This run uses the IHP SG13G2 PDK with a modified .lib file. The gates' delay, capacitance and power values were changed, so the results differ from those of the original IHP SG13G2. The other PDK files (.lef, .gds, wire RC) are unchanged.

==> src/rtl/tone_player_pkg.sv <==
// Shared constants and types for the multi-channel tone sequencer.
package tone_player_pkg;

  localparam logic [31:0] HW_VER = 32'h0000_0001;

  localparam int unsigned ADDR_VER      = 'h00;
  localparam int unsigned ADDR_CTRL     = 'h04;
  localparam int unsigned ADDR_CH_SEL   = 'h08;
  localparam int unsigned ADDR_NOTE_DIV = 'h0C;
  localparam int unsigned ADDR_NOTE_LEN = 'h10;
  localparam int unsigned ADDR_STATUS   = 'h14;
  localparam int unsigned ADDR_LEVEL    = 'h18;
  localparam int unsigned ADDR_TICK     = 'h1C;
  localparam int unsigned ADDR_GAP      = 'h20;

  typedef logic [1:0] state_t;
  localparam state_t IDLE = 2'd0;
  localparam state_t PLAY = 2'd1;
  localparam state_t GAP  = 2'd2;

  typedef struct packed {
    logic [15:0] div;
    logic [15:0] len;
  } note_t;

endpackage

==> src/rtl/tone_channel.sv <==
// One sequencer channel: note FIFO, play/gap FSM, tick prescaler, half-period divider and pin flop.
module tone_channel
  import tone_player_pkg::*;
#(
  parameter int unsigned DEPTH = 8,
  parameter int unsigned LW    = $clog2(DEPTH) + 1
) (
  input  logic          clk,
  input  logic          rst_n,
  input  logic          en,
  input  logic [31:0]   tick,
  input  logic [15:0]   gap,
  input  logic          push,
  input  note_t         push_note,
  input  logic          flush,
  output logic          busy,
  output logic          full,
  output logic          overflow,
  output logic [LW-1:0] level,
  output logic          pin
);

  localparam int unsigned AW = $clog2(DEPTH);
  localparam logic [AW:0] PtrInc = 1;

  note_t       mem [DEPTH];
  logic [AW:0] wr_ptr_q, rd_ptr_q;
  state_t      state_q, state_d;
  logic [15:0] div_q, div_d, len_q, len_d;
  logic [15:0] divcnt_q, divcnt_d, lencnt_q, lencnt_d;
  logic [31:0] presc_q, presc_d;
  logic        pin_q, pin_d, ovf_q;
  logic        empty, pop, push_ok, next_note;
  logic        presc_tick, note_end, gap_end;
  note_t       head;

  assign level    = wr_ptr_q - rd_ptr_q;
  assign empty    = (wr_ptr_q == rd_ptr_q);
  assign full     = (level == LW'(DEPTH));
  assign head     = mem[rd_ptr_q[AW-1:0]];
  // A pop in the same cycle frees the slot, so a push at full is still accepted.
  assign push_ok  = push && !flush && (!full || pop);
  assign busy     = (state_q != IDLE);
  assign overflow = ovf_q;
  assign pin      = pin_q;

  assign presc_tick = (presc_q >= tick);
  assign note_end   = (len_q == 16'd0) || (presc_tick && (lencnt_q >= len_q - 16'd1));
  assign gap_end    = (gap == 16'd0) || (presc_tick && (lencnt_q >= gap - 16'd1));

  always_comb begin
    state_d   = state_q;
    div_d     = div_q;
    len_d     = len_q;
    divcnt_d  = divcnt_q;
    lencnt_d  = lencnt_q;
    presc_d   = presc_tick ? 32'd0 : presc_q + 32'd1;
    pin_d     = pin_q;
    pop       = 1'b0;
    next_note = 1'b0;
    if (flush || !en) begin
      state_d = IDLE;
      pin_d   = 1'b0;
    end else begin
      unique case (state_q)
        PLAY: begin
          if (div_q == 16'd0) begin
            pin_d = 1'b0;
          end else if (divcnt_q >= div_q - 16'd1) begin
            pin_d    = !pin_q;
            divcnt_d = 16'd0;
          end else begin
            divcnt_d = divcnt_q + 16'd1;
          end
          if (presc_tick) lencnt_d = lencnt_q + 16'd1;
          if (note_end) begin
            pin_d = 1'b0;
            if (gap != 16'd0) begin
              state_d  = GAP;
              presc_d  = 32'd0;
              lencnt_d = 16'd0;
            end else begin
              next_note = 1'b1;
            end
          end
        end
        GAP: begin
          if (gap_end) next_note = 1'b1;
          else if (presc_tick) lencnt_d = lencnt_q + 16'd1;
        end
        default: next_note = 1'b1;
      endcase
      if (next_note) begin
        if (!empty) begin
          pop      = 1'b1;
          state_d  = PLAY;
          div_d    = head.div;
          len_d    = head.len;
          divcnt_d = 16'd0;
          lencnt_d = 16'd0;
          presc_d  = 32'd0;
          pin_d    = 1'b0;
        end else begin
          state_d = IDLE;
        end
      end
    end
  end

  always_ff @(posedge clk) begin
    if (push_ok) mem[wr_ptr_q[AW-1:0]] <= push_note;
  end

  always_ff @(posedge clk or negedge rst_n) begin
    if (!rst_n) begin
      wr_ptr_q <= '0;
      rd_ptr_q <= '0;
      ovf_q    <= 1'b0;
      state_q  <= IDLE;
      div_q    <= '0;
      len_q    <= '0;
      divcnt_q <= '0;
      lencnt_q <= '0;
      presc_q  <= '0;
      pin_q    <= 1'b0;
    end else begin
      if (flush) begin
        wr_ptr_q <= '0;
        rd_ptr_q <= '0;
        ovf_q    <= 1'b0;
      end else begin
        if (push_ok) wr_ptr_q <= wr_ptr_q + PtrInc;
        if (pop) rd_ptr_q <= rd_ptr_q + PtrInc;
        if (push && !push_ok) ovf_q <= 1'b1;
      end
      state_q  <= state_d;
      div_q    <= div_d;
      len_q    <= len_d;
      divcnt_q <= divcnt_d;
      lencnt_q <= lencnt_d;
      presc_q  <= presc_d;
      pin_q    <= pin_d;
    end
  end

endmodule

==> src/rtl/tone_player.sv <==
// Register file and read mux for the FIFO-fed tone sequencer; one tone_channel per pin.
// Optional inter-note silence is enabled with the TONE_PLAYER_GAP_EN macro.
module tone_player
  import tone_player_pkg::*;
#(
  parameter int unsigned ADDRWIDTH = 6,
  parameter int unsigned NCH       = 2,
  parameter int unsigned DEPTH     = 8
) (
  input  logic                 clk,
  input  logic                 rst_n,
  input  logic                 rd,
  input  logic [ADDRWIDTH-1:0] raddr,
  output logic [31:0]          rdata,
  input  logic                 wr,
  input  logic [ADDRWIDTH-1:0] waddr,
  input  logic [31:0]          wdata,
  output logic [NCH-1:0]       tone_pin
);

  localparam int unsigned CHW = (NCH > 1) ? $clog2(NCH) : 1;
  localparam int unsigned LW  = $clog2(DEPTH) + 1;

  logic           en_q;
  logic [CHW-1:0] ch_sel_q;
  logic [15:0]    note_div_q, note_len_q;
  logic [31:0]    tick_q, rdata_q, rdata_d;
  logic [15:0]    gap_val;
  logic           wr_ctrl, push_any, flush_any;
  note_t          new_note;
  logic [NCH-1:0] busy, full, ovf;
  logic [LW-1:0]  level [NCH];
  logic [LW-1:0]  sel_level;

  assign wr_ctrl   = wr && (waddr == ADDRWIDTH'(ADDR_CTRL));
  assign flush_any = wr_ctrl && wdata[1];
  assign push_any  = wr && (waddr == ADDRWIDTH'(ADDR_NOTE_LEN));
  assign new_note  = {note_div_q, wdata[15:0]};

`ifdef TONE_PLAYER_GAP_EN
  logic [15:0] gap_q;
  always_ff @(posedge clk or negedge rst_n) begin
    if (!rst_n) gap_q <= '0;
    else if (wr && (waddr == ADDRWIDTH'(ADDR_GAP))) gap_q <= wdata[15:0];
  end
  assign gap_val = gap_q;
`else
  assign gap_val = '0;
`endif

  always_ff @(posedge clk or negedge rst_n) begin
    if (!rst_n) begin
      en_q       <= 1'b0;
      ch_sel_q   <= '0;
      note_div_q <= '0;
      note_len_q <= '0;
      tick_q     <= '0;
    end else if (wr) begin
      if (wr_ctrl) en_q <= wdata[0];
      if (waddr == ADDRWIDTH'(ADDR_CH_SEL)) ch_sel_q <= (NCH > 1) ? wdata[CHW-1:0] : '0;
      if (waddr == ADDRWIDTH'(ADDR_NOTE_DIV)) note_div_q <= wdata[15:0];
      if (push_any) note_len_q <= wdata[15:0];
      if (waddr == ADDRWIDTH'(ADDR_TICK)) tick_q <= wdata;
    end
  end

  for (genvar i = 0; i < NCH; i++) begin : g_ch
    tone_channel #(
      .DEPTH (DEPTH)
    ) u_ch (
      .clk       (clk),
      .rst_n     (rst_n),
      .en        (en_q),
      .tick      (tick_q),
      .gap       (gap_val),
      .push      (push_any && (ch_sel_q == CHW'(i))),
      .push_note (new_note),
      .flush     (flush_any && (ch_sel_q == CHW'(i))),
      .busy      (busy[i]),
      .full      (full[i]),
      .overflow  (ovf[i]),
      .level     (level[i]),
      .pin       (tone_pin[i])
    );
  end

  always_comb begin
    sel_level = '0;
    for (int i = 0; i < NCH; i++) begin
      if (ch_sel_q == CHW'(i)) sel_level = level[i];
    end
  end

  always_comb begin
    rdata_d = 32'd0;
    case (raddr)
      ADDRWIDTH'(ADDR_VER):      rdata_d = HW_VER;
      ADDRWIDTH'(ADDR_CTRL):     rdata_d = {31'd0, en_q};
      ADDRWIDTH'(ADDR_CH_SEL):   rdata_d = 32'(ch_sel_q);
      ADDRWIDTH'(ADDR_NOTE_DIV): rdata_d = {16'd0, note_div_q};
      ADDRWIDTH'(ADDR_NOTE_LEN): rdata_d = {16'd0, note_len_q};
      ADDRWIDTH'(ADDR_STATUS):   rdata_d = {8'd0, 8'(ovf), 8'(full), 8'(busy)};
      ADDRWIDTH'(ADDR_LEVEL):    rdata_d = 32'(sel_level);
      ADDRWIDTH'(ADDR_TICK):     rdata_d = tick_q;
`ifdef TONE_PLAYER_GAP_EN
      ADDRWIDTH'(ADDR_GAP):      rdata_d = {16'd0, gap_val};
`endif
      default:                   rdata_d = 32'd0;
    endcase
  end

  always_ff @(posedge clk or negedge rst_n) begin
    if (!rst_n) rdata_q <= '0;
    else if (rd) rdata_q <= rdata_d;
  end

  assign rdata = rdata_q;

endmodule

==> config.mk <==
export PLATFORM = ihp-sg13g2
export DESIGN_NAME = tone_player
export DESIGN_NICKNAME = d
export VERILOG_FILES = /design/src/rtl/tone_player_pkg.sv /design/src/rtl/tone_channel.sv /design/src/rtl/tone_player.sv
export SDC_FILE = /design/constraint.sdc
export NUM_CORES = 1
export LEC_CHECK = 0
export ABC_AREA = 1
export BUFFER_PORTS_ARGS = -buffer_cell sg13g2_buf_2
export CAP_MARGIN = 20
export CORE_UTILIZATION = 40
export DETAILED_ROUTE_END_ITERATION = 6
export HOLD_SLACK_MARGIN = 0.03
export LIB_FILES = /design/modified/sg13g2_stdcell_typ_1p20V_25C.lib
export RECOVER_POWER = 50
export SLEW_MARGIN = 20
export SYNTH_ARGS = -nofsm -noshare
export SYNTH_HDL_FRONTEND = slang
export SYNTH_SLANG_ARGS = --single-unit
export TNS_END_PERCENT = 5
==> constraint.sdc <==
create_clock -name clk -period 3.5 [get_ports clk]
set_clock_uncertainty 0.1 [all_clocks]
set_input_delay 0.175 -clock clk [delete_from_list [all_inputs] [get_ports clk]]
set_output_delay 0.175 -clock clk [all_outputs]
set_load 0.01 [all_outputs]
==> ihp-sg13g2_excerpts/config.mk <==
# Excerpt of ihp-sg13g2/config.mk
# The design's config.mk overrides what is set with ?=.
export DONT_USE_CELLS += \
sg13g2_lgcp_1 \
sg13g2_sighold \
sg13g2_slgcp_1 \
sg13g2_dfrbp_2
export IO_PLACER_V ?= Metal2
export IO_PLACER_H ?= Metal3
export CORE_MARGIN ?= 17.5
export PLACE_DENSITY ?= 0.65
export MIN_ROUTING_LAYER    ?= Metal2
export MAX_ROUTING_LAYER    ?= Metal5
==> ihp-sg13g2_excerpts/tech.lef <==
# Excerpt of ihp-sg13g2/lef/sg13g2_tech.lef
LAYER Metal1
  TYPE ROUTING ;
  DIRECTION HORIZONTAL ;
  PITCH 0.42 ;
  WIDTH 0.16 ;
END Metal1
LAYER Metal2
  TYPE ROUTING ;
  DIRECTION VERTICAL ;
  PITCH 0.48 ;
  WIDTH 0.20 ;
END Metal2
LAYER Metal3
  TYPE ROUTING ;
  DIRECTION HORIZONTAL ;
  PITCH 0.42 ;
  WIDTH 0.20 ;
END Metal3
LAYER Metal4
  TYPE ROUTING ;
  DIRECTION VERTICAL ;
  PITCH 0.48 ;
  WIDTH 0.20 ;
END Metal4
LAYER Metal5
  TYPE ROUTING ;
  DIRECTION HORIZONTAL ;
  PITCH 0.42 ;
  WIDTH 0.20 ;
END Metal5
# Excerpt of ihp-sg13g2/lef/sg13g2_stdcell.lef
SITE CoreSite
  CLASS CORE ;
  SIZE 0.48 BY 3.78 ;
END CoreSite
==> ihp-sg13g2_excerpts/setRC.tcl <==
# Excerpt of ihp-sg13g2/setRC.tcl
# Resistance in kohm and capacitance in pF, per um of wire. Final timing uses extracted values instead.
set_layer_rc -layer Metal2 -resistance 2.53519E-03 -capacitance 1.69121E-04
set_layer_rc -layer Metal3 -resistance 1.54329E-03 -capacitance 1.82832E-04
set_layer_rc -layer Metal4 -resistance 6.31424E-04 -capacitance 1.66454E-04
set_layer_rc -layer Metal5 -resistance 6.84051E-04 -capacitance 8.57431E-05
set_wire_rc -signal -resistance 2.07259E-03 -capacitance 1.73072E-04
set_wire_rc -clock -resistance 2.48603E-03 -capacitance 1.44812E-04
==> ihp-sg13g2_excerpts/modified/cells.lib <==
/* modified .lib: these are not the original PDK's values */
/* Excerpt of the modified library that the flow read. It holds, for a selection of cell families,
   the type with the most instances after synthesis (run 1). Some cells of the worst setup path
   after synthesis (run 1) are included. Delay tables are given for some arcs of that path, cut to
   the rows and columns near its slews and loads. The other tables are samples, cut to their first
   index points. Other cells, attributes and tables are omitted. */
/* /design/modified/sg13g2_stdcell_typ_1p20V_25C.lib (modified) */
library (sg13g2_stdcell_typ_1p20V_25C) {
  delay_model : table_lookup;
  capacitive_load_unit (1,pf);
  leakage_power_unit : "1pW";
  time_unit : "1ns";
  voltage_unit : "1V";
  nom_voltage : 1.2;
  power_lut_template (POWER_7x7ds1) {
    variable_1 : input_transition_time;
    variable_2 : total_output_net_capacitance;
  }
  lu_table_template (TIMING_DELAY_7x7ds1) {
    variable_1 : input_net_transition;
    variable_2 : total_output_net_capacitance;
  }
  power_lut_template (passive_POWER_7x1ds1) {
    variable_1 : input_transition_time;
  }
  cell (sg13g2_a21oi_1) {
    area : 9.072;
    cell_leakage_power : 78.9891;
    pin (Y) {
      direction : "output";
      function : "!((A1*A2)+B1)";
      timing () {
        related_pin : "A1";
        timing_sense : negative_unate;
        timing_type : combinational;
        cell_rise (TIMING_DELAY_7x7ds1) {
          index_1 ("0.0186, 0.0966, 0.174");
          index_2 ("0.001, 0.0234");
          values ( \
            "0.0487866, 0.185851", \
            "0.0755537, 0.219608", \
            "0.0902061, 0.24799" \
          );
        }
      }
    }
    pin (A1) {
      direction : "input";
      capacitance : 0.0039181;
    }
    pin (A2) {
      direction : "input";
      capacitance : 0.00396434;
    }
    pin (B1) {
      direction : "input";
      capacitance : 0.00374178;
    }
  }
  cell (sg13g2_and2_1) {
    area : 9.072;
    pin (X) {
      direction : "output";
      function : "(A*B)";
      timing () {
        related_pin : "B";
        timing_sense : positive_unate;
        timing_type : combinational;
        cell_rise (TIMING_DELAY_7x7ds1) {
          index_1 ("0.0186, 0.0966");
          index_2 ("0.001, 0.0234");
          values ( \
            "0.0722817, 0.142501", \
            "0.103818, 0.174842" \
          );
        }
      }
    }
    pin (A) {
      direction : "input";
      capacitance : 0.00292394;
    }
    pin (B) {
      direction : "input";
      capacitance : 0.00291654;
    }
  }
  cell (sg13g2_and3_1) {
    area : 12.7008;
    cell_leakage_power : 146.662;
    pin (X) {
      direction : "output";
      function : "(A*B*C)";
    }
    pin (A) {
      direction : "input";
      capacitance : 0.00291608;
    }
    pin (B) {
      direction : "input";
      capacitance : 0.00289157;
    }
    pin (C) {
      direction : "input";
      capacitance : 0.00290085;
    }
  }
  cell (sg13g2_buf_1) {
    area : 7.2576;
    cell_leakage_power : 88.2536;
    pin (X) {
      direction : "output";
      function : "A";
    }
    pin (A) {
      direction : "input";
      capacitance : 0.00314611;
    }
  }
  cell (sg13g2_buf_8) {
    area : 23.5872;
    pin (X) {
      direction : "output";
      function : "A";
      timing () {
        related_pin : "A";
        timing_sense : positive_unate;
        timing_type : combinational;
        cell_fall (TIMING_DELAY_7x7ds1) {
          index_1 ("0.0186, 0.0966");
          index_2 ("0.001, 0.1872");
          values ( \
            "0.0643016, 0.131156", \
            "0.102202, 0.17029" \
          );
        }
      }
    }
    pin (A) {
      direction : "input";
      capacitance : 0.0119064;
    }
  }
  cell (sg13g2_dfrbpq_1) {
    area : 48.9888;
    cell_leakage_power : 755.564;
    pin (Q) {
      direction : "output";
      function : "IQ";
      timing () {
        related_pin : "CLK";
        timing_sense : non_unate;
        timing_type : rising_edge;
        cell_fall (TIMING_DELAY_7x7ds1) {
          index_1 ("0.0186, 0.0966, 0.174");
          index_2 ("0.001, 0.0234");
          values ( \
            "0.124971, 0.169386", \
            "0.155434, 0.199951", \
            "0.175913, 0.220407" \
          );
        }
      }
    }
    pin (CLK) {
      direction : "input";
      capacitance : 0.00404373;
      internal_power () {
        rise_power (passive_POWER_7x1ds1) {
          index_1 ("0.0186, 0.0966, 0.174");
          values ( \
            "0.00983165, 0.00948784, 0.00951134" \
          );
        }
      }
    }
    pin (D) {
      direction : "input";
      capacitance : 0.00207265;
    }
    pin (RESET_B) {
      direction : "input";
      capacitance : 0.00742652;
    }
    ff (IQ,IQN) {
      clear : "RESET_B'";
      clocked_on : "CLK";
      next_state : "D";
    }
  }
  cell (sg13g2_inv_1) {
    area : 5.4432;
    cell_leakage_power : 44.1022;
    pin (Y) {
      direction : "output";
      function : "!(A)";
    }
    pin (A) {
      direction : "input";
      capacitance : 0.00361299;
    }
  }
  cell (sg13g2_inv_4) {
    area : 10.8864;
    pin (Y) {
      direction : "output";
      function : "!(A)";
      timing () {
        related_pin : "A";
        timing_sense : negative_unate;
        timing_type : combinational;
        cell_rise (TIMING_DELAY_7x7ds1) {
          index_1 ("0.0186, 0.0966, 0.174, 0.3294");
          index_2 ("0.001, 0.0936, 0.156");
          values ( \
            "0.0168771, 0.0852537, 0.129094", \
            "0.0313767, 0.128092, 0.173629", \
            "0.0383506, 0.161943, 0.212953", \
            "0.046414, 0.214315, 0.278564" \
          );
        }
      }
    }
    pin (A) {
      direction : "input";
      capacitance : 0.0141386;
    }
  }
  cell (sg13g2_mux2_1) {
    area : 18.144;
    cell_leakage_power : 258.656;
    pin (X) {
      direction : "output";
      function : "(!S*A0)+(S*A1)";
      timing () {
        related_pin : "A0";
        timing_sense : positive_unate;
        timing_type : combinational;
        cell_rise (TIMING_DELAY_7x7ds1) {
          index_1 ("0.0186, 0.0966");
          index_2 ("0.001, 0.0234");
          values ( \
            "0.0894269, 0.169364", \
            "0.129626, 0.209939" \
          );
        }
      }
    }
    pin (A0) {
      direction : "input";
      capacitance : 0.00364252;
    }
    pin (A1) {
      direction : "input";
      capacitance : 0.00377884;
    }
    pin (S) {
      direction : "input";
      capacitance : 0.00661591;
    }
  }
  cell (sg13g2_nand2_1) {
    area : 7.2576;
    cell_leakage_power : 98.3072;
    pin (Y) {
      direction : "output";
      function : "!(A*B)";
      internal_power () {
        related_pin : "B";
        rise_power (POWER_7x7ds1) {
          index_1 ("0.0186, 0.0966, 0.174");
          index_2 ("0.001, 0.0234");
          values ( \
            "0.00170715, 0.00183627", \
            "0.00157364, 0.00171714", \
            "0.00167546, 0.00166317" \
          );
        }
      }
    }
    pin (A) {
      direction : "input";
      capacitance : 0.00375171;
    }
    pin (B) {
      direction : "input";
      capacitance : 0.00387156;
    }
  }
  cell (sg13g2_nand2b_2) {
    area : 14.5152;
    pin (Y) {
      direction : "output";
      function : "!(!A_N*B)";
      timing () {
        related_pin : "B";
        timing_sense : negative_unate;
        timing_type : combinational;
        cell_rise (TIMING_DELAY_7x7ds1) {
          index_1 ("0.0186, 0.0966");
          index_2 ("0.001, 0.0468");
          values ( \
            "0.0184216, 0.0787237", \
            "0.0351863, 0.117601" \
          );
        }
      }
    }
    pin (A_N) {
      direction : "input";
      capacitance : 0.00285958;
    }
    pin (B) {
      direction : "input";
      capacitance : 0.00730036;
    }
  }
  cell (sg13g2_nor2_1) {
    area : 7.2576;
    cell_leakage_power : 123.556;
    pin (Y) {
      direction : "output";
      function : "!(A+B)";
    }
    pin (A) {
      direction : "input";
      capacitance : 0.0044698;
    }
    pin (B) {
      direction : "input";
      capacitance : 0.00429102;
    }
  }
  cell (sg13g2_nor2_2) {
    area : 10.8864;
    pin (Y) {
      direction : "output";
      function : "!(A+B)";
      timing () {
        related_pin : "B";
        timing_sense : negative_unate;
        timing_type : combinational;
        cell_rise (TIMING_DELAY_7x7ds1) {
          index_1 ("0.0966, 0.174, 0.3294");
          index_2 ("0.001, 0.0234");
          values ( \
            "0.061386, 0.158558", \
            "0.0739537, 0.192319", \
            "0.091383, 0.243946" \
          );
        }
      }
    }
    pin (A) {
      direction : "input";
      capacitance : 0.00853088;
    }
    pin (B) {
      direction : "input";
      capacitance : 0.00823835;
    }
  }
  cell (sg13g2_o21ai_1) {
    area : 9.072;
    cell_leakage_power : 176.03;
    pin (Y) {
      direction : "output";
      function : "!((A1+A2)*B1)";
      timing () {
        related_pin : "A2";
        timing_sense : negative_unate;
        timing_type : combinational;
        cell_rise (TIMING_DELAY_7x7ds1) {
          index_1 ("0.0186, 0.0966");
          index_2 ("0.001, 0.0234, 0.039");
          values ( \
            "0.0450325, 0.1666, 0.249277", \
            "0.067681, 0.194034, 0.276981" \
          );
        }
      }
      internal_power () {
        related_pin : "B1";
        rise_power (POWER_7x7ds1) {
          index_1 ("0.0186, 0.0966, 0.174");
          index_2 ("0.001, 0.0234, 0.039");
          values ( \
            "0.00201958, 0.00263202, 0.00262293", \
            "0.00183669, 0.00235055, 0.00239703", \
            "0.00201351, 0.00217805, 0.00234066" \
          );
        }
      }
    }
    pin (A1) {
      direction : "input";
      capacitance : 0.00387728;
    }
    pin (A2) {
      direction : "input";
      capacitance : 0.00384169;
    }
    pin (B1) {
      direction : "input";
      capacitance : 0.00369107;
    }
  }
  cell (sg13g2_or2_1) {
    area : 9.072;
    cell_leakage_power : 155.108;
    pin (X) {
      direction : "output";
      function : "(A+B)";
      timing () {
        related_pin : "A";
        timing_sense : positive_unate;
        timing_type : combinational;
        cell_rise (TIMING_DELAY_7x7ds1) {
          index_1 ("0.0186, 0.0966");
          index_2 ("0.001, 0.0234");
          values ( \
            "0.0569304, 0.123564", \
            "0.0944657, 0.161628" \
          );
        }
      }
    }
    pin (A) {
      direction : "input";
      capacitance : 0.00357969;
    }
    pin (B) {
      direction : "input";
      capacitance : 0.00333082;
    }
  }
  cell (sg13g2_tiehi) {
    area : 7.2576;
    cell_leakage_power : 76.0666;
    pin (L_HI) {
      direction : "output";
      function : "1";
    }
  }
  cell (sg13g2_xnor2_1) {
    area : 14.5152;
    cell_leakage_power : 235.668;
    pin (Y) {
      direction : "output";
      function : "!(A^B)";
      timing () {
        related_pin : "A";
        timing_sense : non_unate;
        timing_type : combinational;
        cell_rise (TIMING_DELAY_7x7ds1) {
          index_1 ("0.0186, 0.0966");
          index_2 ("0.001, 0.0234, 0.039");
          values ( \
            "0.041341, 0.141675, 0.210024", \
            "0.0622727, 0.166123, 0.234748" \
          );
        }
      }
    }
    pin (A) {
      direction : "input";
      capacitance : 0.00854512;
    }
    pin (B) {
      direction : "input";
      capacitance : 0.00773423;
    }
  }
}
The following results are with the modified .lib, not the original.
=== After elaboration in Yosys (flattened, before gate mapping) ===
Memory sizes are Yosys's and may differ from the RTL's. A register that Yosys moved wholly into a read port is not among the register bits.
Index checks and enable logic that the tools add are counted.

* Reductions and logical operators: 54
* $add $sub $neg: 16
* Mux-type cells: 76
* Eq/ne operators: 18
* Bitwise operators: 5
* Magnitude comparators: 6

{| class="wikitable"
|+ Operators by type and width
! cell !! number
|-
| $mux W16 || 18
|-
| $mux W32 || 8
|-
| $pmux W32 S8 || 1
|-
| $add A16 B1 Y16 const B || 4
|-
| $add A32 B1 Y32 const B || 2
|-
| $ge A16 B16 Y1 || 4
|-
| $ge A32 B32 Y1 || 2
|-
| $logic_not A16 Y1 || 4
|-
| $sub A16 B1 Y16 const B || 4
|-
| $eq A6 B5 Y1 const B || 6
|-
| $mux W1 || 36
|-
| $mux W4 || 9
|-
| $eq A6 B4 Y1 const B || 4
|-
| $reduce_bool A2 Y1 || 10
|-
| $add A4 B1 Y4 const B || 4
|-
| $logic_and A1 B1 Y1 || 15
|-
| $eq A6 B3 Y1 const B || 2
|-
| $logic_not A1 Y1 || 11
|-
| $reduce_and A2 Y1 || 5
|-
| $eq A4 B4 Y1 || 2
|-
| $eq A4 B4 Y1 const B || 2
|-
| $mux W2 || 4
|-
| $sub A4 B4 Y4 || 2
|-
| $logic_not A6 Y1 || 1
|-
| other kinds (4) || 15
|}

* Output and inout bits: 34
* Input port bits: 48
* Word-level logic and storage cells: 199
* RAM bits: 512
* Flip-flop bits (word level): 250
* Memories: 2

{| class="wikitable"
|+ Memory list
! memory !! depth !! bits a word !! rd ports !! clocked after Yosys merged registers in !! write ports !! RTL line !! RTL
|-
| g_ch[0].u_ch.mem || 8 || 32 || 1 || 1 || 1 || tone_channel.sv:26 || <nowiki>note_t mem [DEPTH];</nowiki>
|-
| g_ch[1].u_ch.mem || 8 || 32 || 1 || 1 || 1 || tone_channel.sv:26 ||
|}

=== Depth between registers and ports, before layout ===
Gate-level depths: netlist (run 1).

* Depth after elaboration: 15
* Mapped depth: 34
* Depth with buffers taken out: 30

=== Cells and area by module ===
From an unflattened synthesis (run 1), not the netlist that was laid out.

* Cells, all modules: 6262
* Area total of the unflattened synthesis: 85456.3 um^2

{| class="wikitable"
|+ Modules (own cells, without submodules)
! module !! cells an instance !! instances !! area an instance (um^2) !! sequential area each (um^2)
|-
| tone_channel at g_ch[0].u_ch || 2843 || 1 || 38624.8 || 17831.9
|-
| tone_channel at g_ch[1].u_ch || 2901 || 1 || 38559.6 || 17831.9
|-
| tone_player || 518 || 1 || 8271.8 || 4800.9
|}

=== Worst setup path before layout (run 1) ===
Ideal clock, no wire load.

* Path kind: register to register
* From: register g_ch[0].u_ch.len_q[1]
* To: memory g_ch[0].u_ch.mem[3][11] in the netlist's numbering
* Clock period less this slack: 2885 ps
* Buffers on the path: 5
* Required time: 3299 ps
* Path slack: 615 ps
* Arrival time: 2684 ps
* Setup time: 101 ps
* Stages on the path, launching flop included: 28
* Cell sequence: dfrbpq_1 > nor2_1 > nand2_1 > inv_4 > nand3_1 > nor2_1 > nand2_1 > inv_2 > nand3_1 > nor2_1 > nand3b_1 > nor2_2 > nand2_1 > nor2_2 > inv_1 > nand3_1 > and2_1 > nand2_2 > nand2b_2 > nand2b_2 > buf_8 > nand2_2 > buf_8 > nand4_1 > buf_4 > buf_8 > buf_4 > o21ai_1

* Cells in the longest elaborated chain, start to end: 13
* Elaborated cells on any way between the ends: 14
* Classes of those cells: 1 x add/sub; 1 x order compare; 7 x mux; 5 x reduce/logical

{| class="wikitable"
|+ Ends and longest elaborated chain
! item !! RTL line !! RTL
|-
| from (decl) || tone_channel.sv:29 || <nowiki>logic [15:0] div_q, div_d, len_q, len_d;</nowiki>
|-
| from (signal assigned) || tone_channel.sv:138 || <nowiki>len_q <= len_d;</nowiki>
|-
| $sub A16 B1 Y16 || tone_channel.sv:48 || <nowiki>assign note_end = (len_q == 16'd0) || (presc_tick && (lencnt_q >= len_q - 16'd1));</nowiki>
|-
| $ge A16 B16 Y1 || tone_channel.sv:48 ||
|-
| $logic_and A1 B1 Y1 || tone_channel.sv:48 ||
|-
| $logic_or A1 B1 Y1 (*) || tone_channel.sv:48 ||
|-
| $mux W1 (*) || tone_channel.sv:76 || <nowiki>if (note_end) begin</nowiki>
|-
| $mux W1 (*) || - ||
|-
| $mux W1 (*) || tone_channel.sv:61 || <nowiki>if (flush || !en) begin</nowiki>
|-
| $mux W1 (*) || tone_channel.sv:93 || <nowiki>if (next_note) begin</nowiki>
|-
| $mux W1 (*) || tone_channel.sv:61 ||
|-
| $logic_or A1 B1 Y1 (*) || tone_channel.sv:42 || <nowiki>assign push_ok = push && !flush && (!full || pop);</nowiki>
|-
| $logic_and A1 B1 Y1 (*) || tone_channel.sv:42 ||
|-
| $mux W1 (*) || tone_channel.sv:111 || <nowiki>if (push_ok) mem[wr_ptr_q[AW-1:0]] <= push_note;</nowiki>
|-
| $mux W1 (not written as such) (*) || tone_channel.sv:111 ||
|-
| to (decl) || tone_channel.sv:26 ||
|}

Mark *: on every way between the ends. The rest lies on a longest branch, timed or not. The select of a mux whose other input is x is not followed.

=== Worst setup path in the final report (run 1) ===
* From: register g_ch[1].u_ch.presc_q[2]
* To: register g_ch[1].u_ch.presc_q[30]

* Cells in the longest elaborated chain, start to end: 8
* Elaborated cells on any way between the ends: 11
* Classes of those cells: 1 x add/sub; 1 x order compare; 7 x mux; 2 x reduce/logical

{| class="wikitable"
|+ Ends and longest elaborated chain
! item !! RTL line !! RTL
|-
| from (decl) || tone_channel.sv:31 || <nowiki>logic [31:0] presc_q, presc_d;</nowiki>
|-
| from (signal assigned) || tone_channel.sv:141 || <nowiki>presc_q <= presc_d;</nowiki>
|-
| $ge A32 B32 Y1 || tone_channel.sv:47 || <nowiki>assign presc_tick = (presc_q >= tick);</nowiki>
|-
| $logic_and A1 B1 Y1 || tone_channel.sv:48 ||
|-
| $logic_or A1 B1 Y1 || tone_channel.sv:48 ||
|-
| $mux W1 || tone_channel.sv:76 ||
|-
| $mux W1 || - ||
|-
| $mux W1 || tone_channel.sv:61 ||
|-
| $mux W32 || tone_channel.sv:93 ||
|-
| $mux W32 (*) || tone_channel.sv:61 ||
|-
| via g_ch[1].u_ch.presc_d[30] || tone_channel.sv:31 ||
|}

The timed path passes the listed nets; every way through them passes the cells marked *. The select of a mux whose other input is x is not followed.
A chain may end at the register's enable or synchronous reset.

=== Use of the excerpt's cells after synthesis (run 1) ===
{| class="wikitable"
|+ Cells by type
! cell type !! number !! area of all instances (um^2)
|-
| o21ai_1 || 1046 || 9489.3
|-
| nand2_1 || 1032 || 7489.8
|-
| dfrbpq_1 || 824 || 40366.8
|-
| inv_1 || 553 || 3010.1
|-
| buf_1 || 161 || 1168.5
|-
| xnor2_1 || 78 || 1132.2
|-
| nor2_1 || 73 || 529.8
|-
| buf_8 || 62 || 1462.4
|-
| mux2_1 || 37 || 671.3
|-
| a21oi_1 || 36 || 326.6
|-
| inv_4 || 34 || 370.1
|-
| nor2_2 || 26 || 283.0
|-
| and3_1 || 23 || 292.1
|-
| and2_1 || 6 || 54.4
|-
| nand2b_2 || 3 || 43.5
|-
| or2_1 || 2 || 18.1
|-
| tiehi || 1 || 7.3
|-
| other types (20) || 1082 || 10860.9
|-
| all cells || 5079 || 77576.4
|}

=== Slew, load and delay along the worst setup path after synthesis (run 1) ===
Ideal clock, no wire load.

* Path kind: register to register
* Launch clock arrival: 0.0000 ns

{| class="wikitable"
|+ Arc by arc
! cell type !! arc !! transitions !! input transition (ns) !! output load (pF) !! cell delay (ns) !! arrival at the output (ns)
|-
| dfrbpq_1 || CLK -> Q || rise -> fall || 0.0000 || 0.0148 || 0.1451 || 0.1451
|-
| nor2_1 || A -> Y || fall -> rise || 0.0438 || 0.0038 || 0.0789 || 0.2240
|-
| nand2_1 || A -> Y || rise -> fall || 0.0633 || 0.0216 || 0.1269 || 0.3509
|-
| inv_4 || A -> Y || fall -> rise || 0.1222 || 0.0076 || 0.0412 || 0.3921
|-
| nand3_1 || A -> Y || rise -> fall || 0.0333 || 0.0119 || 0.1056 || 0.4977
|-
| nor2_1 || B -> Y || fall -> rise || 0.1118 || 0.0116 || 0.1560 || 0.6536
|-
| nand2_1 || A -> Y || rise -> fall || 0.1482 || 0.0147 || 0.1272 || 0.7808
|-
| inv_2 || A -> Y || fall -> rise || 0.1028 || 0.0076 || 0.0485 || 0.8293
|-
| nand3_1 || A -> Y || rise -> fall || 0.0386 || 0.0119 || 0.1075 || 0.9368
|-
| nor2_1 || B -> Y || fall -> rise || 0.1128 || 0.0156 || 0.1880 || 1.1248
|-
| nand3b_1 || B -> Y || rise -> fall || 0.1835 || 0.0157 || 0.1867 || 1.3116
|-
| nor2_2 || B -> Y || fall -> rise || 0.1524 || 0.0116 || 0.1235 || 1.4351
|-
| [4 not listed] || - || - || - || - || - || -
|-
| and2_1 || B -> X || rise -> rise || 0.0318 || 0.0077 || 0.0988 || 1.8326
|-
| nand2_2 || B -> Y || rise -> fall || 0.0467 || 0.0072 || 0.0512 || 1.8838
|-
| nand2b_2 || B -> Y || fall -> rise || 0.0347 || 0.0142 || 0.0406 || 1.9243
|-
| nand2b_2 || B -> Y || rise -> fall || 0.0431 || 0.0117 || 0.0540 || 1.9783
|-
| buf_8 || A -> X || fall -> fall || 0.0466 || 0.1274 || 0.1236 || 2.1019
|-
| nand2_2 || A -> Y || fall -> rise || 0.0641 || 0.0121 || 0.0462 || 2.1481
|-
| buf_8 || A -> X || rise -> rise || 0.0434 || 0.0340 || 0.0825 || 2.2305
|-
| nand4_1 || A -> Y || rise -> fall || 0.0320 || 0.0049 || 0.0848 || 2.3154
|-
| buf_4 || A -> X || fall -> fall || 0.0861 || 0.0234 || 0.1128 || 2.4282
|-
| buf_8 || A -> X || fall -> fall || 0.0354 || 0.0702 || 0.0974 || 2.5256
|-
| buf_4 || A -> X || fall -> fall || 0.0428 || 0.0363 || 0.1006 || 2.6262
|-
| o21ai_1 || A2 -> Y || fall -> rise || 0.0435 || 0.0021 || 0.0581 || 2.6842
|}

* Arrival time: 2.6842 ns
* Required time: 3.2992 ns
* Path slack: 0.6149 ns

The following results are with the modified .lib, not the original.
==> results.txt, run 1 <==
Outcome: complete, but fails checks
Failing checks: max-fanout violations
PortBufs: 81
Synth top area share: 0.5203
First drt pass iteration count: 5
Sequential share of the synthesized area: 0.5203
Area leader, netlist: dfrbpq_1
Total congestion overflow: 0
Critical path class: register to register
YS warnings: 1
Most frequent cell after synthesis: o21ai_1
Layout Area Growth over Synthesis: 14.33%
Initial antenna violation count: 0
First-pass GRT wire length: 240800 µm
Top FF cell, synth: dfrbpq_1
Fin crit period: 3285 ps
Tot Pwr: 0.03001 W
Hold Fails Final Rpt: 0
Hpwl dp: 121500 µm
Max-fanout violation count: 1
Vias/cell: 5.830
Total I/O pin count: 82
Maximum vdd drop: 14.44 mV
Slew HR: 0.7024
Filler cell count: 11420
Root buffer cell: buf_16
PwrDens: 338.4 mW/mm²
Sink Count: 824
Worst-path clk slew: 30 ps
Sw power: 0.008659 W
Gp weighted congestion: 0.4779
Die height: 475.4 µm
Maxcap violations: 0
Die Area: 0.2260 mm²
H-tree lvl count: 4
Antenna diodes: 0
Initial Util: 0.4024
Antenna Violating Nets Remaining: 0
Top post-synthesis cells by area: dfrbpq_1 (52%), o21ai_1 (12%), nand2_1 (9.7%)
Seq pwr share: 0.428
Pin count of the biggest net entering global routing: 17
Max Slew Vio Count: 0
Mapped Cells: 5079
# rows: 116
Maximum root-to-sink buffer count: 3
Final setup TNS: 0 ps
Slew @ Worst Pin: 746.1 ps
Clock insertion delay at the later pin of the skew report: 420 ps
Number of remaining DRC errors: 0
Setup violations, final: 0
Setup crit end kind: register
Gate power share: 0.225
Die Wd: 475.4 µm
DRT iter0 DRCs: 1825
Gr usage total: 0.08815
Mapped Avg Cell Area: 15.27 µm²
Setup crit start kind: register
Core area: 0.1928 mm²
Clk pwr share: 0.346
CP Data Required Time: 3730 ps
TritonCTS buffer count: 120
Cell variety after synth: 37
Cell-internal power: 0.02134 W
Worst Path Arrival: 3510 ps
Sw Share: 0.2885
Max frequency: 304.4 MHz
Metal3 routed WL: 71220 µm
Routed wl Metal4: 4727 µm
Vias: 35240
CTS tree: built
Fin util: 0.4601
Worst Hold Class: register to register
Metal2 wire length: 81340 µm
Final Cycle Share: 0.9385
Cell area after synthesis: 0.07758 mm²
Post-synth top cells: o21ai_1 (1046), nand2_1 (1032), dfrbpq_1 (824)
Slack of the critical path: 215.3 ps
Wire per inst: 26.02 µm
Critical path fanouts, max: 4
Nets: 6085
Min Hold Slack: 136.9 ps
Final Routed Wirelength: 157300 µm
Vias in the first global route: 35050
Share of cells above drive strength 1: 0.06205
Pleak: 8999 nW
Pre-CTS WS: 81.13 ps
Flops & latches, synth: 824
Unrepaired setup endpoints after global routing: yes
Tapcells: 0
routing by layer:
layer,vias up,track usage,share of wire
Metal1,18500,-,-
Metal2,16080,0.2109,0.52
Metal3,657,0.1459,0.45
Metal4,0,0.001462,0.030
Metal5,-,0,0
state kept, by name (all words and copies together) (netlist names):
register and cells:
ch_sel_q 1, en_q 1, g_ch.u_ch.div_q 32, g_ch.u_ch.divcnt_q 32, g_ch.u_ch.len_q 32, g_ch.u_ch.lencnt_q 32, g_ch.u_ch.mem 512, g_ch.u_ch.overflow 2
g_ch.u_ch.pin 2, g_ch.u_ch.presc_q 64, g_ch.u_ch.rd_ptr_q 8, g_ch.u_ch.state_q 2, g_ch.u_ch.wr_ptr_q 8, note_div_q 16, note_len_q 16, rdata 32
tick_q 32
final timing paths:
check / start / endpoint / slack [ps] / cells after the start
worst max-delay path: g_ch[1].u_ch.presc_q[2] / g_ch[1].u_ch.presc_q[30] / 220 / 17
worst min register to register: g_ch[0].u_ch.mem[7][25] / g_ch[0].u_ch.mem[7][25] / 140 / 2
worst max register to register: g_ch[1].u_ch.presc_q[2] / g_ch[1].u_ch.presc_q[30] / 220 / 17
min in group asynchronous: rst_n / rdata[10] / 240 / 2
worst min-delay path: g_ch[0].u_ch.mem[7][25] / g_ch[0].u_ch.mem[7][25] / 140 / 2
max in group asynchronous: rst_n / g_ch[0].u_ch.lencnt_q[11] / 1930 / 5
timing repair:
item | CTS | global route
setup buffers | 0 | 5
endpoints found under the setup margin | 0 | 428
resized for setup | 0 | 21
endpoints found under the hold margin | 89 | 0
hold buffers | 47 | 0
worst max-delay path: stages (launching register included):
cell and delay (ps):
dfrbpq_1 180, nand3_1 200, nor2_2 150, nand4_1 240, nor2_2 140, nand4_1 230
nor2_2 150, nand4_1 240, nor2_2 160, nand4_1 240, nor2_2 150, nand4_1 240
nor2_2 140, nand4_1 250, nor2b_2 160, nand4_1 130, nand3_1 60, inv_1 30
cell families (layout without fill, tap and decap cells):
logic type                after synthesis  in the layout  share of synthesized area
buffers and inverters                 944           1398                     0.1003
xor gates and xnor gates               81             81                    0.01516
and+or+nand+nor                      2072           2072                     0.2221
muxes                                  37             37                   0.008654
AOI/OAI and AO/OA                    1120           1120                     0.1333
DFF                                   824            824                     0.5203
other                                   1            512                 0.00009355
power groups by stage:
| stage | combinational, W | sequential (W) | clock (W) |
|---|---|---|---|
| final | 0.00676 | 0.0129 | 0.0104 |
| after global routing | 0.00753 | 0.0129 | 0.0108 |
| after CTS | 0.00678 | 0.0129 | 0.0104 |
| after detailed placement | 0.00670 | 0.0130 | 0 |
| after global placement | 0.00664 | 0.0129 | 0 |
| after floorplan | 0.00508 | 0.0127 | 0 |
cell usage in the layout (no fill, tap or decap), drive strengths merged, types with 2 or more instances in the layout:
| cell type | instances |
|---|---|
| nor2b | 17 |
| o21ai | 1046 |
| or2 | 2 |
| xnor2 | 78 |
| xor2 | 3 |
| and3 | 23 |
| a22oi | 3 |
| nor2 | 99 |
| tiehi | 512 |
| dlygate4sd3 | 47 |
| nor4 | 6 |
| a21oi | 36 |
| a21o | 9 |
| nand3 | 347 |
| nand4 | 87 |
| mux2 | 37 |
| nand2 | 1066 |
| nand2b | 388 |
| nand3b | 13 |
| dfrbpq | 824 |
| nor3 | 16 |
| a221oi | 26 |
| inv | 608 |
| buf | 743 |
| and2 | 6 |
stage by stage:
stage,cell area (µm²),instances
after CTS,88670,6039
after global routing,88700,6044
after global placement,82050,5863
final,88700,6044
after detailed placement,82050,5863
after floorplan,81290,5590
final cells by class:
cell class / count / area [µm²] / area share
tie: 512 / 3716 / 0.04190
multi-input combinational: 3310 / 29440 / 0.3319
sequential: 824 / 40370 / 0.4551
clock buffer: 129 / 5851 / 0.06597
timing repair buffer: 661 / 5766 / 0.06501
inverter: 608 / 3560 / 0.04014
Note: power is estimated with default switching activity, not from simulation.
==> run 2, diff against run 1 <==
--- a/config.mk
+++ b/config.mk
@@ -13,6 +13,7 @@
 export HOLD_SLACK_MARGIN = 0.03
 export LIB_FILES = /design/modified/sg13g2_stdcell_typ_1p20V_25C.lib
 export RECOVER_POWER = 50
+export REMOVE_ABC_BUFFERS = 1
 export SLEW_MARGIN = 20
 export SYNTH_ARGS = -nofsm -noshare
 export SYNTH_HDL_FRONTEND = slang
==> constraint.sdc (replaced) <==
create_clock -name clk -period 3.6 [get_ports clk]
set_clock_uncertainty 0.1 [all_clocks]
set_input_delay 0.18 -clock clk [delete_from_list [all_inputs] [get_ports clk]]
set_output_delay 0.18 -clock clk [all_outputs]
set_load 0.01 [all_outputs]
The following results are with the modified .lib, not the original.
==> run 2 against run 1 <==
Against the previous run: the run still ends with max-fanout violations unresolved; routed wire length increased by 1.5%; sequential cell count unchanged; clock power about the same; highest routed layer is now Metal5.
==> results.txt, run 2 (synthesis results as in run 1) <==
Outcome: complete, but fails checks
Failing checks: max-fanout violations
PortBufs: 81 (unchanged)
Layout Area Growth over Synthesis: 14.10%
Hpwl dp: 123300 µm (+1.5%)
Root buffer cell: buf_16
Top cell by count, worst path: nand2_2
Slew HR: 0.6432 (-0.05920)
Slack of the critical path: 271.0 ps (+55.63 ps)
Filler cell count: 11480 (+0.57%)
Nets: 6074 (-0.18%)
Fin util: 0.4591 (-0.0009230)
Commonest non-fill, non-tap cells in the layout: o21ai_1 (1046), nand2_1 (1029), dfrbpq_1 (824), inv_1 (553), tiehi (512)
Core area: 0.1928 mm² (unchanged)
Pleak: 9004 nW (about the same)
Vias in the first global route: 35060 (+0.031%)
Pre-CTS WS: 116.5 ps (+35.38 ps)
First drt pass iteration count: 5 (unchanged)
Tot Pwr: 0.02931 W (-2.3%)
Initial Util: 0.4024 (unchanged)
Antenna Violating Nets Remaining: 0 (unchanged)
Final Cycle Share: 0.9247 (-0.01374)
Max-fanout violation count: 2 (+1)
Fin crit period: 3329 ps (+44.37 ps)
Routed wl Metal4: 4592 µm (-2.9%)
H-tree lvl count: 4 (unchanged)
Metal3 routed WL: 73310 µm (+2.9%)
Tapcells: 0 (unchanged)
DRT iter0 DRCs: 1929 (+5.7%)
Worst Path Arrival: 3540 ps (+30 ps)
CP Data Required Time: 3810 ps (+80 ps)
Max FFs per register: 512 (unchanged)
Final setup TNS: 0 ps (unchanged)
Die Wd: 475.4 µm (unchanged)
TritonCTS buffer count: 120 (unchanged)
Share of cells above drive strength 1: 0.06083 (-0.001213)
Total I/O pin count: 82 (unchanged)
Max Slew Vio Count: 0 (unchanged)
Critical path's largest stage delay: 390 ps (+140 ps)
Vias/cell: 5.812 (-0.32%)
Unrepaired setup endpoints after global routing: yes
Maximum root-to-sink buffer count: 3 (unchanged)
Critical path class: register to register
Vias: 35080 (-0.45%)
Total congestion overflow: 0 (unchanged)
Maximum vdd drop: 15.83 mV (+9.6%)
Critical path fanouts, max: 8 (+4)
Setup crit start kind: register
Worst-path clk slew: 30 ps (about the same)
Wire per inst: 26.46 µm (+1.7%)
Die height: 475.4 µm (unchanged)
Gr usage total: 0.08960 (+0.001454)
Setup crit end kind: register
Most common cell after layout, fill and taps aside: o21ai_1
Setup slack, reg-to-reg: 270 ps (+60 ps)
Number of remaining DRC errors: 0 (unchanged)
Slowest-stage cell, CP: nand4_1
Maxcap violations: 0 (unchanged)
Setup violations, final: 0 (unchanged)
PwrDens: 331.1 mW/mm² (-2.1%)
# rows: 116 (unchanged)
Final Routed Wirelength: 159700 µm (+1.5%)
Max frequency: 300.4 MHz (-1.3%)
First-pass GRT wire length: 243200 µm (+0.99%)
Slew @ Worst Pin: 894.5 ps (+148.4 ps)
Gp weighted congestion: 0.4840 (+1.3%)
Die Area: 0.2260 mm² (unchanged)
Initial antenna violation count: 1 (+1)
Metal2 wire length: 81730 µm (+0.49%)
Clock insertion delay at the later pin of the skew report: 430 ps (about the same)
CTS tree: built
Worst Hold Class: primary input to register
Pin count of the biggest net entering global routing: 17 (unchanged)
Hold Fails Final Rpt: 0 (unchanged)
Sink Count: 824 (unchanged)
-- run 2: cell types whose count changed in the layout (fill, tap and decap cells not counted), sizes merged --
cell	change
dlygate4sd3	-5
buf	-6
antennanp	+3
-- run 2: area by class of cell --
| class | count | area [µm²] | share of cell area |
|---|---|---|---|
| Antenna cell | 3 | 16.33 | 0.0001845 |
| Clock buffer | 129 | 5851 | 0.06611 |
| Inverter | 608 | 3560 | 0.04022 |
| Multi-Input combinational cell | 3310 | 29460 | 0.3328 |
| Sequential cell | 824 | 40370 | 0.4560 |
| Tie cell | 512 | 3716 | 0.04198 |
| Timing Repair Buffer | 650 | 5552 | 0.06272 |
-- run 2: routing by layer --
| layer | up-vias | global-route usage | part of all wire |
|---|---|---|---|
| Metal5 | - | 0 | 0.00038 |
| Metal4 | 4 | 0.002064 | 0.029 |
| Metal3 | 578 | 0.1507 | 0.46 |
| Metal2 | 16000 | 0.2107 | 0.51 |
| Metal1 | 18490 | - | - |
-- run 2: worst paths after layout --
check / endpoint / start / cells past startpoint
min: note_div_q[8] / waddr[3] / 5
min reg2reg: g_ch[0].u_ch.mem[2][1] / g_ch[0].u_ch.mem[2][1] / 2
min in group asynchronous: note_len_q[1] / rst_n / 2
max: g_ch[1].u_ch.mem[0][16] / g_ch[1].u_ch.len_q[1] / 25
max in group asynchronous: g_ch[1].u_ch.div_q[9] / rst_n / 6
max reg2reg: g_ch[1].u_ch.mem[0][16] / g_ch[1].u_ch.len_q[1] / 25
-- run 2: metrics by stage --
stage / area (µm²) / hold WS (ps) / instances
after floorplan: 77060 / 122.5 / 5254
after global placement: 81970 / 129.8 / 5861
after detailed placement: 81970 / 132.5 / 5861
after CTS: 88460 / 41.68 / 6029
after global routing: 88500 / 86.58 / 6033
final: 88520 / 136.1 / 6036
-- run 2: timing repair --
| action | 4_1_cts | 5_1_grt |
|---|---|---|
| hold buffers | 39 | 3 |
| setup buffers | 0 | 1 |
| hold endpoints to repair | 127 | 1 |
| gates resized for setup | 0 | 15 |
| setup endpoints to repair | 0 | 380 |
-- run 2: critical path, delay by kind of cell, from the launching register on --
family,cells,cell delay (ps)
flip-flops,1,160
AO/OA/AOI/OAI,2,170
XOR/XNOR,1,100
buffers and inverters,5,510
AND/OR/NAND/NOR,17,2180
-- run 2: where the power goes --
part           internal [W]  total, W  switching [W]
sequential           0.0120    0.0125       0.000532
clock               0.00655    0.0101        0.00358
combinational       0.00221   0.00667        0.00446
total                0.0207    0.0293        0.00857
==> run 3, diff against run 2 <==
--- a/config.mk
+++ b/config.mk
@@ -8,6 +8,7 @@
 export ABC_AREA = 1
 export BUFFER_PORTS_ARGS = -buffer_cell sg13g2_buf_2
 export CAP_MARGIN = 20
+export CORE_MARGIN = 25
 export CORE_UTILIZATION = 40
 export DETAILED_ROUTE_END_ITERATION = 6
 export HOLD_SLACK_MARGIN = 0.03
The following results are with the modified .lib, not the original.
==> run 3 against run 2 <==
Against the previous run: the flow still finishes with violations (max-fanout violations); register-to-register slack better by 20 ps; via count rose by 0.31%; power about the same; global-route usage decreased by 0.41 points.
==> results.txt, run 3 (synthesis results as in run 1) <==
Slew @ Worst Pin: 676.8 ps (-217.8 ps)
Most common cell after layout, fill and taps aside: o21ai_1
Metal3 routed WL: 74850 µm (+2.1%)
Root buffer cell: buf_16
Number of remaining DRC errors: 0 (unchanged)
CP Launch Point: g_ch[1].u_ch.len_q[1]
Wire per inst: 26.92 µm (+1.7%)
Final Cycle Share: 0.9201 (-0.004621)
PortBufs: 81 (unchanged)
Setup crit end kind: register
Hpwl dp: 125500 µm (+1.8%)
Hold Fails Final Rpt: 0 (unchanged)
Max FFs per register: 512 (unchanged)
Tapcells: 0 (unchanged)
Pleak: 9012 nW (about the same)
Fin crit period: 3312 ps (-16.63 ps)
PwrDens: 331.0 mW/mm² (about the same)
Slowest-stage cell, CP: nand4_1
Worst hold start: g_ch[1].u_ch.mem[5][0]
Antenna Violating Nets Remaining: 0 (unchanged)
Max-fanout violation count: 1 (-1)
Core area: 0.1928 mm² (unchanged)
Max frequency: 301.9 MHz (+0.50%)
First drt pass iteration count: 5 (unchanged)
Failing checks: max-fanout violations
Clock insertion delay at the later pin of the skew report: 430 ps (about the same)
Max Slew Vio Count: 0 (unchanged)
Worst Path Arrival: 3520 ps (-20 ps)
Placed cell count: 5866 (+0.085%)
CP Data Required Time: 3800 ps (about the same)
DRT iter0 DRCs: 1860 (-3.6%)
Setup slack, reg-to-reg: 290 ps (+20 ps)
Worst Setup EP: g_ch[1].u_ch.mem[6][18]
Sink Count: 824 (unchanged)
Critical path's largest stage delay: 290 ps (-100 ps)
Outcome: complete, but fails checks
Commonest non-fill, non-tap cells in the layout: o21ai_1 (1046), nand2_1 (1030), dfrbpq_1 (824), inv_1 (553), tiehi (512)
Worst-path clk slew: 30 ps (about the same)
Pin count of the biggest net entering global routing: 17 (unchanged)
Die Wd: 490.4 µm (+3.2%)
Total I/O pin count: 82 (unchanged)
Nets: 6080 (+0.099%)
Critical path fanouts, max: 8 (unchanged)
Vias/cell: 5.827 (+0.26%)
Routed wl Metal4: 4111 µm (-10%)
First-pass GRT wire length: 246900 µm (+1.5%)
Share of cells above drive strength 1: 0.06011 (-0.0007228)
Die height: 490.4 µm (+3.2%)
Critical path class: register to register
# rows: 116 (unchanged)
TritonCTS buffer count: 120 (unchanged)
Filler cell count: 11490 (+0.078%)
Unrepaired setup endpoints after global routing: yes
Maximum vdd drop: 8.470 mV (-46%)
Worst Hold Class: register to register
Initial antenna violation count: 1 (unchanged)
Slew HR: 0.7301 (+0.08685)
Layout Area Growth over Synthesis: 14.08% (about the same)
Final Routed Wirelength: 162500 µm (+1.8%)
Metal2 wire length: 83510 µm (+2.2%)
Total congestion overflow: 0 (unchanged)
Min Hold Slack: 137.7 ps (+1.610 ps)
CTS tree: built
Maxcap violations: 0 (unchanged)
Setup violations, final: 0 (unchanged)
Worst flop-to-flop path endpoint: g_ch[1].u_ch.mem[6][18]
Maximum root-to-sink buffer count: 3 (unchanged)
Layout Cells excl Fill: 6039 (+0.050%)
Gp weighted congestion: 0.4887 (+0.97%)
Top cell by count, worst path: nand2_2
Setup crit start kind: register
Die Area: 0.2405 mm² (+6.4%)
Vias: 35190 (+0.31%)
Antenna diodes: 0 (-3)
Gr usage total: 0.08548 (-0.004127)
Vias in the first global route: 34930 (-0.39%)
Initial Util: 0.4024 (unchanged)
H-tree lvl count: 4 (unchanged)
Reg2reg path depth: 26 (+4.0%)
FF-to-FF Start: g_ch[1].u_ch.len_q[1]
-- run 3: final cells by class --
cell class	count	area, µm²	share of cell area
inverters	608	3560	0.04022
tie cells	512	3716	0.04199
multi-input cells	3310	29440	0.3327
flip-flops and latches	824	40370	0.4561
clock buffers	129	5851	0.06612
repair buffers	656	5563	0.06286
-- run 3: power breakdown --
part	total (W)	switching [W]	internal (W)
Clock	0.0101	0.00356	0.00655
Sequential	0.0125	0.000524	0.0120
Combinational	0.00667	0.00447	0.00220
Total	0.0293	0.00856	0.0207
-- run 3: worst min path at each step --
stage	endpoint	cells after the start	slack, ps
final	g_ch[1].u_ch.mem[5][0]	2	140
after global routing	rdata[0]	9	70
after CTS	rdata[0]	9	60
after detailed placement	g_ch[0].u_ch.mem[1][5]	2	130
after global placement	g_ch[1].u_ch.mem[4][8]	2	130
after floorplan	g_ch[0].u_ch.mem[0][12]	2	120
-- run 3: repair_timing --
| item | in CTS | in global routing |
|---|---|---|
| endpoints found under the hold margin | 116 | 0 |
| setup buffers | 0 | 2 |
| hold buffers | 42 | 0 |
| endpoints found under the setup margin | 0 | 295 |
| resized for setup | 0 | 14 |
-- run 3: layer usage --
metal   part of all wire  up-vias  GRT usage
Metal5           0.00048        -          0
Metal2              0.51    16100     0.2015
Metal1                 -    18490          -
Metal3              0.46      599     0.1447
Metal4             0.025        6  0.0006664
-- run 3: critical path, delay by kind of cell, from the launching register on --
kind	cells	cell delay, ps
AOI/OAI and AO/OA	2	120
xor gates and xnor gates	1	100
buffers and inverters	5	530
DFF	1	160
and+or+nand+nor	18	2170
-- run 3: stage by stage --
step	instance area [µm²]	setup slack [ps]	setup TNS, ps	total power (W)	utilization
6_report	88500	287.6	0	0.02929	0.4590
2_1_floorplan	77060	-2739	-1177510	0.01722	-
3_3_place_gp	81980	178.2	0	0.01915	0.4252
3_5_place_dp	81980	56.77	0	0.01921	0.4252
4_1_cts	88520	23.84	0	0.02934	0.4591
5_1_grt	88500	-63.32	-187.9	0.03048	0.4590
